[config.mk]
export PLATFORM = asap7
export DESIGN_NAME = fphub_div_sequencer_flat
export DESIGN_NICKNAME = d
export VERILOG_FILES = /design/src/rtl/fphub_div_sequencer_if.sv /design/src/rtl/fphub_div_sequencer.sv /design/src/flat_wrapper.sv
export SDC_FILE = /design/constraint.sdc
export NUM_CORES = 1
export LEC_CHECK = 0
export ABC_CLOCK_PERIOD_IN_PS = 365
export BUFFER_PORTS_ARGS = -buffer_cell BUFx4_ASAP7_75t_R
export CAP_MARGIN = 15
export CORE_ASPECT_RATIO = 2
export CORE_MARGIN = 2
export CORE_UTILIZATION = 29
export CORNER = BC
export CTS_BUF_LIST = BUFx2_ASAP7_75t_R
export CTS_CLUSTER_DIAMETER = 50
export DETAILED_ROUTE_END_ITERATION = 10
export MAX_ROUTING_LAYER = M5
export RECOVER_POWER = 100
export SLEW_MARGIN = 20
export SYNTH_ARGS = -nofsm -noshare
export SYNTH_HDL_FRONTEND = slang
export SYNTH_SLANG_ARGS = --single-unit
[constraint.sdc]
# times in ps, capacitances in fF
create_clock -name clk -period 365 [get_ports clk]
set_clock_uncertainty 10 [all_clocks]
set_input_delay 54.75 -clock clk [delete_from_list [all_inputs] [get_ports clk]]
set_output_delay 54.75 -clock clk [all_outputs]
set_load 5 [all_outputs]
[src/rtl/fphub_div_sequencer_if.sv]
// Operand/result handshake bundle for the HUB divider sequencer.
// The master side drives operands and out_ready; the slave side is the sequencer.
interface fphub_div_sequencer_if #(
  parameter int M            = 23,
  parameter int E            = 8,
  parameter int special_case = 7
);
  localparam int W  = E + M + 1;
  localparam int CW = $clog2(special_case);

  logic          in_valid;
  logic          in_ready;
  logic [W-1:0]  X;
  logic [W-1:0]  Y;
  logic [CW-1:0] X_special_case;
  logic [CW-1:0] Y_special_case;
  logic [W-1:0]  special_result;
  logic          out_valid;
  logic          out_ready;
  logic [W-1:0]  Z;
  logic          out_special;

  modport master (
    output in_valid, X, Y, X_special_case, Y_special_case, special_result, out_ready,
    input  in_ready, out_valid, Z, out_special
  );

  modport slave (
    input  in_valid, X, Y, X_special_case, Y_special_case, special_result, out_ready,
    output in_ready, out_valid, Z, out_special
  );
endinterface

[src/rtl/fphub_div_sequencer.sv]
// HUB floating-point divider sequencer: special-case bypass or restoring
// significand division, then exponent adjust, truncation and range clamp.
module fphub_div_sequencer #(
  parameter int M            = 23,
  parameter int E            = 8,
  parameter int special_case = 7
) (
  input logic                   clk,
  input logic                   rst,
  fphub_div_sequencer_if.slave  bus
);
  localparam int W  = E + M + 1;
  localparam int NW = $clog2(M + 2);
  localparam int EW = E + 2;

  localparam logic [NW-1:0]        LAST_IT  = NW'(M + 1);
  localparam logic signed [EW-1:0] BIAS     = EW'((1 << (E - 1)) - 1);
  localparam logic signed [EW-1:0] EXP_MAX  = EW'((1 << E) - 1);
  localparam logic signed [EW-1:0] EXP_ZERO = '0;
  localparam logic signed [EW-1:0] EXP_ONE  = EW'(1);

  typedef enum logic [1:0] {IDLE, DIV, NORM, DONE} state_t;

  state_t                 state;
  logic                   sign;
  logic signed [EW-1:0]   e_tmp;
  logic [M+1:0]           my;
  logic [M+2:0]           rem;
  logic [M+1:0]           q;
  logic [NW-1:0]          cnt;
  logic                   out_valid_r;
  logic [W-1:0]           z_r;
  logic                   out_special_r;

  logic [M+3:0]           diff;
  logic                   t_ge;
  logic [M+2:0]           rem_sel;
  logic                   is_special;

  // Clamp to signed INF / signed zero outside the representable exponent range.
  function automatic logic [W-1:0] pack_z(input logic s,
                                          input logic signed [EW-1:0] ex,
                                          input logic [M-1:0] mant);
    if (ex >= EXP_MAX)
      pack_z = {s, {E{1'b1}}, {M{1'b1}}};
    else if (ex <= EXP_ZERO)
      pack_z = {s, {(E + M){1'b0}}};
    else
      pack_z = {s, ex[E-1:0], mant};
  endfunction

  // One restoring step: the extra top bit of diff is the borrow (t < 0).
  assign diff       = {1'b0, rem} - {2'b00, my};
  assign t_ge       = ~diff[M+3];
  assign rem_sel    = t_ge ? diff[M+2:0] : rem;
  assign is_special = (|bus.X_special_case) || (|bus.Y_special_case);

  assign bus.in_ready    = (state == IDLE);
  assign bus.out_valid   = out_valid_r;
  assign bus.Z           = z_r;
  assign bus.out_special = out_special_r;

  always_ff @(posedge clk or posedge rst) begin
    if (rst) begin
      state         <= IDLE;
      sign          <= 1'b0;
      e_tmp         <= '0;
      my            <= '0;
      rem           <= '0;
      q             <= '0;
      cnt           <= '0;
      out_valid_r   <= 1'b0;
      z_r           <= '0;
      out_special_r <= 1'b0;
    end else begin
      case (state)
        // Accept: either latch the bypass result or set up the division.
        IDLE: begin
          if (bus.in_valid) begin
            if (is_special) begin
              z_r           <= bus.special_result;
              out_special_r <= 1'b1;
              out_valid_r   <= 1'b1;
              state         <= DONE;
            end else begin
              sign  <= bus.X[W-1] ^ bus.Y[W-1];
              e_tmp <= $signed({2'b00, bus.X[W-2:M]}) - $signed({2'b00, bus.Y[W-2:M]}) + BIAS;
              rem   <= {2'b01, bus.X[M-1:0], 1'b1};
              my    <= {1'b1, bus.Y[M-1:0], 1'b1};
              q     <= '0;
              cnt   <= '0;
              state <= DIV;
            end
          end
        end
        // Iterate: one quotient bit per cycle, MSB first.
        DIV: begin
          rem <= rem_sel << 1;
          q   <= {q[M:0], t_ge};
          if (cnt == LAST_IT)
            state <= NORM;
          else
            cnt <= cnt + NW'(1);
        end
        // Normalise: a quotient below 1.0 costs one exponent step.
        NORM: begin
          if (q[M+1])
            z_r <= pack_z(sign, e_tmp, q[M:1]);
          else
            z_r <= pack_z(sign, e_tmp - EXP_ONE, q[M-1:0]);
          out_special_r <= 1'b0;
          out_valid_r   <= 1'b1;
          state         <= DONE;
        end
        // Hold the result until the consumer takes it.
        DONE: begin
          if (bus.out_ready) begin
            out_valid_r <= 1'b0;
            state       <= IDLE;
          end
        end
        default: state <= IDLE;
      endcase
    end
  end
endmodule

[src/flat_wrapper.sv]
// flat-port wrapper written by rule: the top's interface ports become plain ports
module fphub_div_sequencer_flat 
#(
  parameter int M            = 23,
  parameter int E            = 8,
  parameter int special_case = 7
)
  (clk, rst, bus_in_valid, bus_X, bus_Y, bus_X_special_case, bus_Y_special_case, bus_special_result, bus_out_ready, bus_in_ready, bus_out_valid, bus_Z, bus_out_special);
  fphub_div_sequencer_if #(.M(M), .E(E), .special_case(special_case)) bus_i ();
  input logic clk;
  input logic rst;
  input wire logic [$bits(bus_i.in_valid)-1:0] bus_in_valid;
  input wire logic [$bits(bus_i.X)-1:0] bus_X;
  input wire logic [$bits(bus_i.Y)-1:0] bus_Y;
  input wire logic [$bits(bus_i.X_special_case)-1:0] bus_X_special_case;
  input wire logic [$bits(bus_i.Y_special_case)-1:0] bus_Y_special_case;
  input wire logic [$bits(bus_i.special_result)-1:0] bus_special_result;
  input wire logic [$bits(bus_i.out_ready)-1:0] bus_out_ready;
  output wire logic [$bits(bus_i.in_ready)-1:0] bus_in_ready;
  output wire logic [$bits(bus_i.out_valid)-1:0] bus_out_valid;
  output wire logic [$bits(bus_i.Z)-1:0] bus_Z;
  output wire logic [$bits(bus_i.out_special)-1:0] bus_out_special;
  assign bus_i.in_valid = bus_in_valid;
  assign bus_i.X = bus_X;
  assign bus_i.Y = bus_Y;
  assign bus_i.X_special_case = bus_X_special_case;
  assign bus_i.Y_special_case = bus_Y_special_case;
  assign bus_i.special_result = bus_special_result;
  assign bus_i.out_ready = bus_out_ready;
  assign bus_in_ready = bus_i.in_ready;
  assign bus_out_valid = bus_i.out_valid;
  assign bus_Z = bus_i.Z;
  assign bus_out_special = bus_i.out_special;
  fphub_div_sequencer #(.M(M), .E(E), .special_case(special_case)) u_core (.clk(clk), .rst(rst), .bus(bus_i));
endmodule
==> results.txt, run 1 <==
----------------------------------------------------
[Route]
  Avg WL per Cell ... 2.157 µm
  Number of routed nets with antenna violations ... 0
  Vias per Instance ... 6.340
  1st-pass router iterations ... 4
  DRC ... 0
  Post-route M2 wirelength ... 1.153 mm
  WL M3 ... 1.682 mm
  Routed length on M4 ... 178 µm
  Total vias in the final route ... 9167
  Initial DRC count ... 237
  Detailed-route wire length ... 3.119 mm

[Clocking]
  Clock tree from TritonCTS ... done
  Clk Latency, worst-skew pair ... 64 ps
  Buffer depth of the longest clock path ... 2
  Total clock buffers created by CTS ... 17
  Cell at the root of the clock tree ... BUFx2_ASAP7_75t_R
  Htree depth ... 4
  Count of buffers added by post-CTS timing repair for setup ... 0
  Number of instances resized during post-cts repair ... 0
  Clock-pin slew on the worst setup and hold paths ... 32 ps
  Number of sinks driven by the clock tree ... 127

[GRT]
  Number of global-route vias before repair ... 9040
  Grt total ovfl ... 0
  Gr usage total ... 7.764%
  Global-route wire length before repair ... 4.871 mm
  Pin count of the biggest net entering global routing ... 55

[Min path]
  WHS Path Cells ... 3
  Classification of the worst-slack hold path ... in -> reg

[Floorplanning]
  Die width ... 18.86 µm
  Vertical die dimension ... 33.72 µm
  Number of top-level pins ... 141
  Total Die Area ... 635.8 µm²
  Initial Utilization ... 29.41%
  Core outline area ... 435.4 µm²
  Core Rows ... 109

[Pwr]
  Static leakage ... 89.41 nW
  Total power ... 3.136 mW
  Worst vdd ir ... 5330 µV
  Cell Pwr Density ... 19650 nW/µm²

[Final layout]
  Net count of the finished layout ... 1324
  Diodes inserted ... 0
  Number of filler cells placed in the layout ... 2078
  Layout cell share with drive strength beyond 1 ... 45.77%
  Layout-stage area growth over the synthesis result ... 24.63%

[Worst setup path]
  Cell seen most often among critical-path stages ... AND3x1_ASAP7_75t_R
  Launching element type of the critical path ... flip-flop
  Kind of critical path ... reg -> reg
  Sum of buffers and inverters on the critical path ... 2
  CP required ... 415 ps
  Crit-path leading delay family ... compound AO/OA/AOI/OAI gates
  Worst-path cell with the longest stage delay ... DFFASRHQNx1_ASAP7_75t_R
  Critical-path maximum fanout ... 18
  Max stage delay on crit path ... 47 ps
  Category of the worst setup path capture point ... flip-flop
  Levels on crit path ... 13
  Sequence of cells on the critical path ... INVx1 > AND2x2 > FAx1 > AO21x1 > AO211x2 > AND3x1 > OR2x2 > AO21x2 > AO221x1 > BUFx3 > AND3x1 > XNOR2x2 > AO222x2
  Critical path data arrival time ... 398 ps
  Worst-case reg-to-reg path depth ... 13

[Yosys]
  YS warnings ... 1
  Total of flip-flops plus latches after synthesis ... 127
  Most numerous cell in the Yosys netlist ... DFFASRHQNx1_ASAP7_75t_R
  Count of unique library cells instantiated by Yosys ... 41
  Part of the Yosys area used for sequential elements ... 37.60%
  Fraction of synthesized cell area taken by the top area cell type ... 37.60%
  Commonest register cell after synthesis ... DFFASRHQNx1_ASAP7_75t_R
  Async set-reset flop share out of synthesis ... 100.0%
  Number of cells produced by synthesis ... 893
  Most frequent cells after synthesis ... 127 x DFFASRHQNx1_ASAP7_75t_R, 107 x INVx1_ASAP7_75t_R, 69 x OA21x2_ASAP7_75t_R, 63 x AND2x2_ASAP7_75t_R
  Yosys top cell by area ... DFFASRHQNx1_ASAP7_75t_R
  Post-Syn Area per Cell ... 0.1434 µm²
  Area contributors post-synth ... DFFASRHQNx1_ASAP7_75t_R 38%, AO222x2_ASAP7_75t_R 6.0%, OA21x2_ASAP7_75t_R 5.5%
  Cell area after synthesis ... 128.1 µm²

[STA]
  Setup TNS ... 0 ps
  Period utilisation layout ... 95.42%
  Max Transition Viols Final ... 0
  Worst Tran Pin Value ... 273.6 ps
  RSZ-0062 raised after global routing ... no
  Setup-failing EPs final ... 0
  Final Hold Viols ... 0
  Clock period minus worst slack ... 348.3 ps
  Slew HR ... 14.49%
  Upper clock frequency limit ... 2871 MHz

[Placed design]
  Dpl hpwl ... 2.442 mm
  Total of buffers placed on input and output ports ... 140
  Routability congestion estimate ... 0.6206

[Flow run]
  Number of maximum-capacitance constraint violations ... 0

[Outcome]
  Outcome ... finished clean

----------------------------------------------------
-- worst reg2reg max path: cells and delay by family (launching register included) --
family          cells  stage delay, ps
buf+inv             2              37
compound gates      5             122
fa+ha+maj           1              21
xor+xnor            1              25
simple gates        4              84
flops               1              47
-- cell type report --
type | instances | area, µm² | share of cell area [%]
repair buffers | 231 | 21.32 | 13.36
multi-input cells | 604 | 70.77 | 44.34
flip-flops and latches | 127 | 48.14 | 30.17
clock inverters | 15 | 1.531 | 0.9593
clock buffers | 17 | 1.239 | 0.7765
well taps | 218 | 6.357 | 3.983
inverters | 107 | 4.680 | 2.933
tie cells | 127 | 5.555 | 3.481
-- sequential cells by signal, summed over array words and instances (netlist names) --
signal,count
u_core.bus.Z,32
u_core.bus.out_special,1
u_core.bus.out_valid,1
u_core.cnt,5
u_core.e_tmp,10
u_core.my,24
u_core.q,25
u_core.rem,26
u_core.sign,1
u_core.state,2
-- timing repair --
item | in CTS | in global routing
hold endpoints to repair | 75 | 2
setup endpoints to repair | 0 | 0
hold buffers | 64 | 2
-- power breakdown --
group,total [mW],switching (mW),internal [mW]
registers,0.959,0.210,0.749
clock network,0.327,0.235,0.0917
logic,1.85,0.895,0.955
total,3.14,1.34,1.80
-- per-stage QoR --
stage	hold WS [ps]	utilization [%]	std cells	worst slack (ps)	area [µm²]
final	8.494	36.65	1446	16.71	159.6
after global routing	0.1091	36.65	1446	7.422	159.6
after detailed placement	29.56	34.99	1348	23.77	152.4
after CTS	2.368	36.70	1444	17.80	159.8
after floorplan	28.04	-	1019	23.15	133.6
after global placement	29.14	34.99	1348	28.11	152.4
-- per-layer routing --
metal | vias up | part of all wire [%] | GRT usage, %
M4 | 67 | 5.7 | 1.585
M2 | 5152 | 37 | 11.97
M1 | 3618 | - | -
M5 | 0 | 3.4 | 1.980
M6 | 0 | 0 | -
M3 | 330 | 54 | 13.24
M7 | - | 0 | -
-- logic make-up (layout without fill, tap and decap cells) --
group | after synthesis | after routing | share of synthesized area [%]
compound gates | 285 | 285 | 27.66
xor+xnor | 78 | 78 | 9.997
fa+ha+maj | 21 | 21 | 2.323
buf+inv | 161 | 370 | 7.105
flops | 127 | 127 | 37.60
other cells | 1 | 127 | 0.03416
simple gates | 220 | 220 | 15.29
-- cells in the final DEF, fill, tap and decap left out, types with 29 or more instances in the layout --
cell type	Yosys	layout
DFFASRHQNx1_ASAP7_75t_R	127	127
AO21x1_ASAP7_75t_R	45	45
BUFx2_ASAP7_75t_R	45	93
OA21x2_ASAP7_75t_R	69	69
AND3x1_ASAP7_75t_R	31	31
OAI21x1_ASAP7_75t_R	31	31
AO222x2_ASAP7_75t_R	44	44
INVx1_ASAP7_75t_R	107	107
BUFx4_ASAP7_75t_R	0	140
AND2x2_ASAP7_75t_R	63	63
NAND2x1_ASAP7_75t_R	41	41
NOR2x1_ASAP7_75t_R	29	29
TIEHIx1_ASAP7_75t_R	1	127
XNOR2x2_ASAP7_75t_R	43	43
-- path summary, 6_finish.rpt --
check / from / endpoint / slack [ps]
max: u_core.my[0] / u_core.rem[14] / 17
min: bus_Y[10] / u_core.my[11] / 8
max reg2reg: u_core.my[0] / u_core.rem[14] / 17
min reg2reg: u_core.bus.Z[15] / u_core.bus.Z[15] / 30
max in group asynchronous: rst / u_core.bus.Z[8] / 145
min in group asynchronous: rst / u_core.rem[5] / 64
Power figures use the tool's default switching activity.
==> run 2: changes to the inputs <==
Settings changed: ABC_AREA set to 1.
==> run 2 against run 1 <==
Effect of this change:
- first-iteration DRC count fell by 38%
- global-route usage rose by 0.16 points
- sequential cell count did not move
- die area rose by 13%
- routed wire length rose by 16%
- worst setup slack improved by 15 ps
- worst hold slack got worse by 0.88 ps
- highest routed layer unchanged
==> results.txt, run 2 <==
----------------------------------------------------
[Worst setup path]
  CP required ... 404 ps
  Category of the worst setup path capture point ... flip-flop
  RR Startpoint ... u_core.e_tmp[1]
  Sum of buffers and inverters on the critical path ... 1
  Sequence of cells on the critical path ... NAND2x1 > NOR2x2 > NAND3x2 > OAI21x1 > INVx1 > NAND2x1 > AO21x1 > OAI21x1
  Kind of critical path ... reg -> reg
  Worst-path cell with the longest stage delay ... INVx1_ASAP7_75t_R
  Max stage delay on crit path ... 99 ps
  Launching element type of the critical path ... flip-flop
  Levels on crit path ... 8
  Worst-case reg-to-reg path depth ... 8
  Crit-path leading delay family ... buffers and inverters
  Critical path data arrival time ... 373 ps
  Critical-path maximum fanout ... 24
  Startpoint of the worst setup timing path ... u_core.e_tmp[1]

[Route]
  Number of routed nets with antenna violations ... 0
  Total vias in the final route ... 10.94k
  Initial DRC count ... 146
  DRC ... 0
  Vias per Instance ... 6.190
  1st-pass router iterations ... 4
  Avg WL per Cell ... 2.053 µm
  Detailed-route wire length ... 3.628 mm

[STA]
  Setup TNS ... 0 ps
  Max Transition Viols Final ... 0
  Clock period minus worst slack ... 333.7 ps
  Hold WS ... 7.616 ps
  Period utilisation layout ... 91.42%
  Final Hold Viols ... 0
  Setup-failing EPs final ... 0
  Upper clock frequency limit ... 2997 MHz
  Worst Tran Pin Value ... 299.5 ps
  Slew HR ... 6.404%
  RSZ-0062 raised after global routing ... no

[Outcome]
  Outcome ... finished clean

[Final layout]
  Top library cells by usage in the layout, fill and taps aside ... 185 x INVx1_ASAP7_75t_R, 145 x BUFx2_ASAP7_75t_R, 140 x BUFx4_ASAP7_75t_R, 127 x DFFASRHQNx1_ASAP7_75t_R, 127 x TIEHIx1_ASAP7_75t_R
  Post-layout instance count excluding filler cells ... 1767
  Commonest non-fill, non-tap cell in the layout ... INVx1_ASAP7_75t_R
  Layout cell share with drive strength beyond 1 ... 28.44%
  Number of flip-flops in the largest register ... 32
  Net count of the finished layout ... 1631
  Layout-stage area growth over the synthesis result ... 23.27%
  Diodes inserted ... 0
  Number of filler cells placed in the layout ... 2415
  Final Instance Area ... 182.2 µm²

[Floorplanning]
  Number of top-level pins ... 141
  Initial Utilization ... 29.47%
  Core outline area ... 501.5 µm²
  Die width ... 19.96 µm
  Total Die Area ... 717.1 µm²
  Core Rows ... 117
  Vertical die dimension ... 35.92 µm

[Placed design]
  Total of buffers placed on input and output ports ... 140
  Dpl hpwl ... 2.907 mm
  Routability congestion estimate ... 0.6190
  Placed Instance Area ... 171.7 µm²
  Post-Place Cells ... 1620

[Min path]
  Classification of the worst-slack hold path ... in -> reg
  WHS Path Cells ... 4
  Startpoint of the lowest-slack hold path ... bus_special_result[13]

[Pwr]
  Total power ... 3.978 mW
  Static leakage ... 95.59 nW
  Worst vdd ir ... 8060 µV
  Cell Pwr Density ... 21830 nW/µm²

[Yosys]
  Total of flip-flops plus latches after synthesis ... 127
  Post-Syn Area per Cell ... 0.1274 µm²
  Share of synthesized cell area in full adder, half adder and majority cells ... 0.5032%
  Most numerous cell in the Yosys netlist ... INVx1_ASAP7_75t_R
  Main combinational cell family by area after synthesis ... compound AO/OA/AOI/OAI gates
  Count of unique library cells instantiated by Yosys ... 36
  Commonest register cell after synthesis ... DFFASRHQNx1_ASAP7_75t_R
  Area contributors post-synth ... DFFASRHQNx1_ASAP7_75t_R 33%, OAI21x1_ASAP7_75t_R 8.4%, NOR2x1_ASAP7_75t_R 7.3%
  Fraction of synthesized cell area taken by the top area cell type ... 32.58%
  Simple-Gate Fraction of Synth Area ... 19.24%
  YS warnings ... 1
  Cell area after synthesis ... 147.8 µm²
  Most frequent cells after synthesis ... 183 x INVx1_ASAP7_75t_R, 127 x DFFASRHQNx1_ASAP7_75t_R, 123 x NOR2x1_ASAP7_75t_R, 114 x NAND2x1_ASAP7_75t_R, 106 x OAI21x1_ASAP7_75t_R
  XOR/XNOR Fraction of Synth Area ... 8.573%
  Yosys top cell by area ... DFFASRHQNx1_ASAP7_75t_R
  Share of the synthesized area in compound gates (AO/OA/AOI/OAI) ... 30.28%
  Number of cells produced by synthesis ... 1160
  Part of the Yosys area used for sequential elements ... 32.58%
  Async set-reset flop share out of synthesis ... 100.0%

[Clocking]
  Total clock buffers created by CTS ... 17
  CTS Hold Bufs ... 67
  Number of instances resized during post-cts repair ... 0
  Number of sinks driven by the clock tree ... 127
  Buffer depth of the longest clock path ... 2
  Htree depth ... 4
  Clock tree from TritonCTS ... done
  Count of buffers added by post-CTS timing repair for setup ... 0
  Cell at the root of the clock tree ... BUFx2_ASAP7_75t_R
  Clk Latency, worst-skew pair ... 64 ps
  Clock-pin slew on the worst setup and hold paths ... 28 ps

[GRT]
  Pin count of the biggest net entering global routing ... 52
  Gr usage total ... 7.928%
  Global-route wire length before repair ... 5.612 mm
  Grt total ovfl ... 0
  Number of global-route vias before repair ... 10.62k

[Flow run]
  Number of maximum-capacitance constraint violations ... 0

----------------------------------------------------
[run 2: cell types whose count changed in the layout (fill, tap and decap cells not counted), sizes merged, moves of 39 or more]
cell	change
AND2	-39
BUF	+45
OA21	-52
AOI21	+75
NAND2	+74
AOI22	+46
AO222	-44
OAI21	+75
NOR2	+98
INV	+77
AO21	+49
[run 2: final cells by class]
cell class,count,area [µm²],share of cell area [%]
clock inverter,13,1.298,0.7123
tie,127,5.555,3.049
clock buffer,17,1.239,0.6803
inverter,186,8.150,4.474
tap,234,6.823,3.746
multi-input combinational,787,86.47,47.47
timing repair buffer,276,24.49,13.45
sequential,127,48.14,26.43
[run 2: cells by family after synthesis]
group / count (synthesis)
compound gates: 393
xor+xnor: 79
fa+ha+maj: 4
buf+inv: 245
flops: 127
other cells: 1
simple gates: 311
[run 2: report_power, final]
| group | switching (mW) | internal, mW | total (mW) |
|---|---|---|---|
| Sequential | 0.182 | 0.751 | 0.933 |
| Clock | 0.220 | 0.0857 | 0.306 |
| Combinational | 1.61 | 1.13 | 2.74 |
[run 2: worst paths after layout]
path                                     to  slack (ps)
hold / removal             u_core.bus.Z[13]           8
hold reg to reg               u_core.cnt[0]          37
max in group asynchronous    u_core.rem[17]         138
min in group asynchronous      u_core.my[4]          69
setup / recovery           u_core.bus.Z[11]          31
setup reg to reg           u_core.bus.Z[11]          31
[run 2: per-stage QoR]
step,utilization [%],setup WS (ps)
6_report,36.32,31.31
5_1_grt,36.32,20.98
4_1_cts,35.71,50.38
3_5_place_dp,34.23,50.67
3_3_place_gp,34.23,54.87
2_1_floorplan,-,64.13
[run 2: routing by layer]
| metal | vias up | global-route usage, % | share of wire [%] | wire [µm] |
|---|---|---|---|---|
| M7 | - | - | 0 | 0 |
| M3 | 353 | 14.27 | 56 | 2039 |
| M5 | 0 | 2.103 | 4.0 | 144 |
| M4 | 71 | 1.472 | 5.6 | 202 |
| M2 | 6124 | 11.37 | 34 | 1241 |
| M1 | 4389 | - | - | - |
| M6 | 0 | - | 0 | 0 |
[run 2: worst reg2reg max path, delay by kind of cell (launching register included)]
kind / cells / stage delay (ps)
buf+inv: 1 / 100
simple gates: 4 / 89
compound gates: 3 / 61
flops: 1 / 60
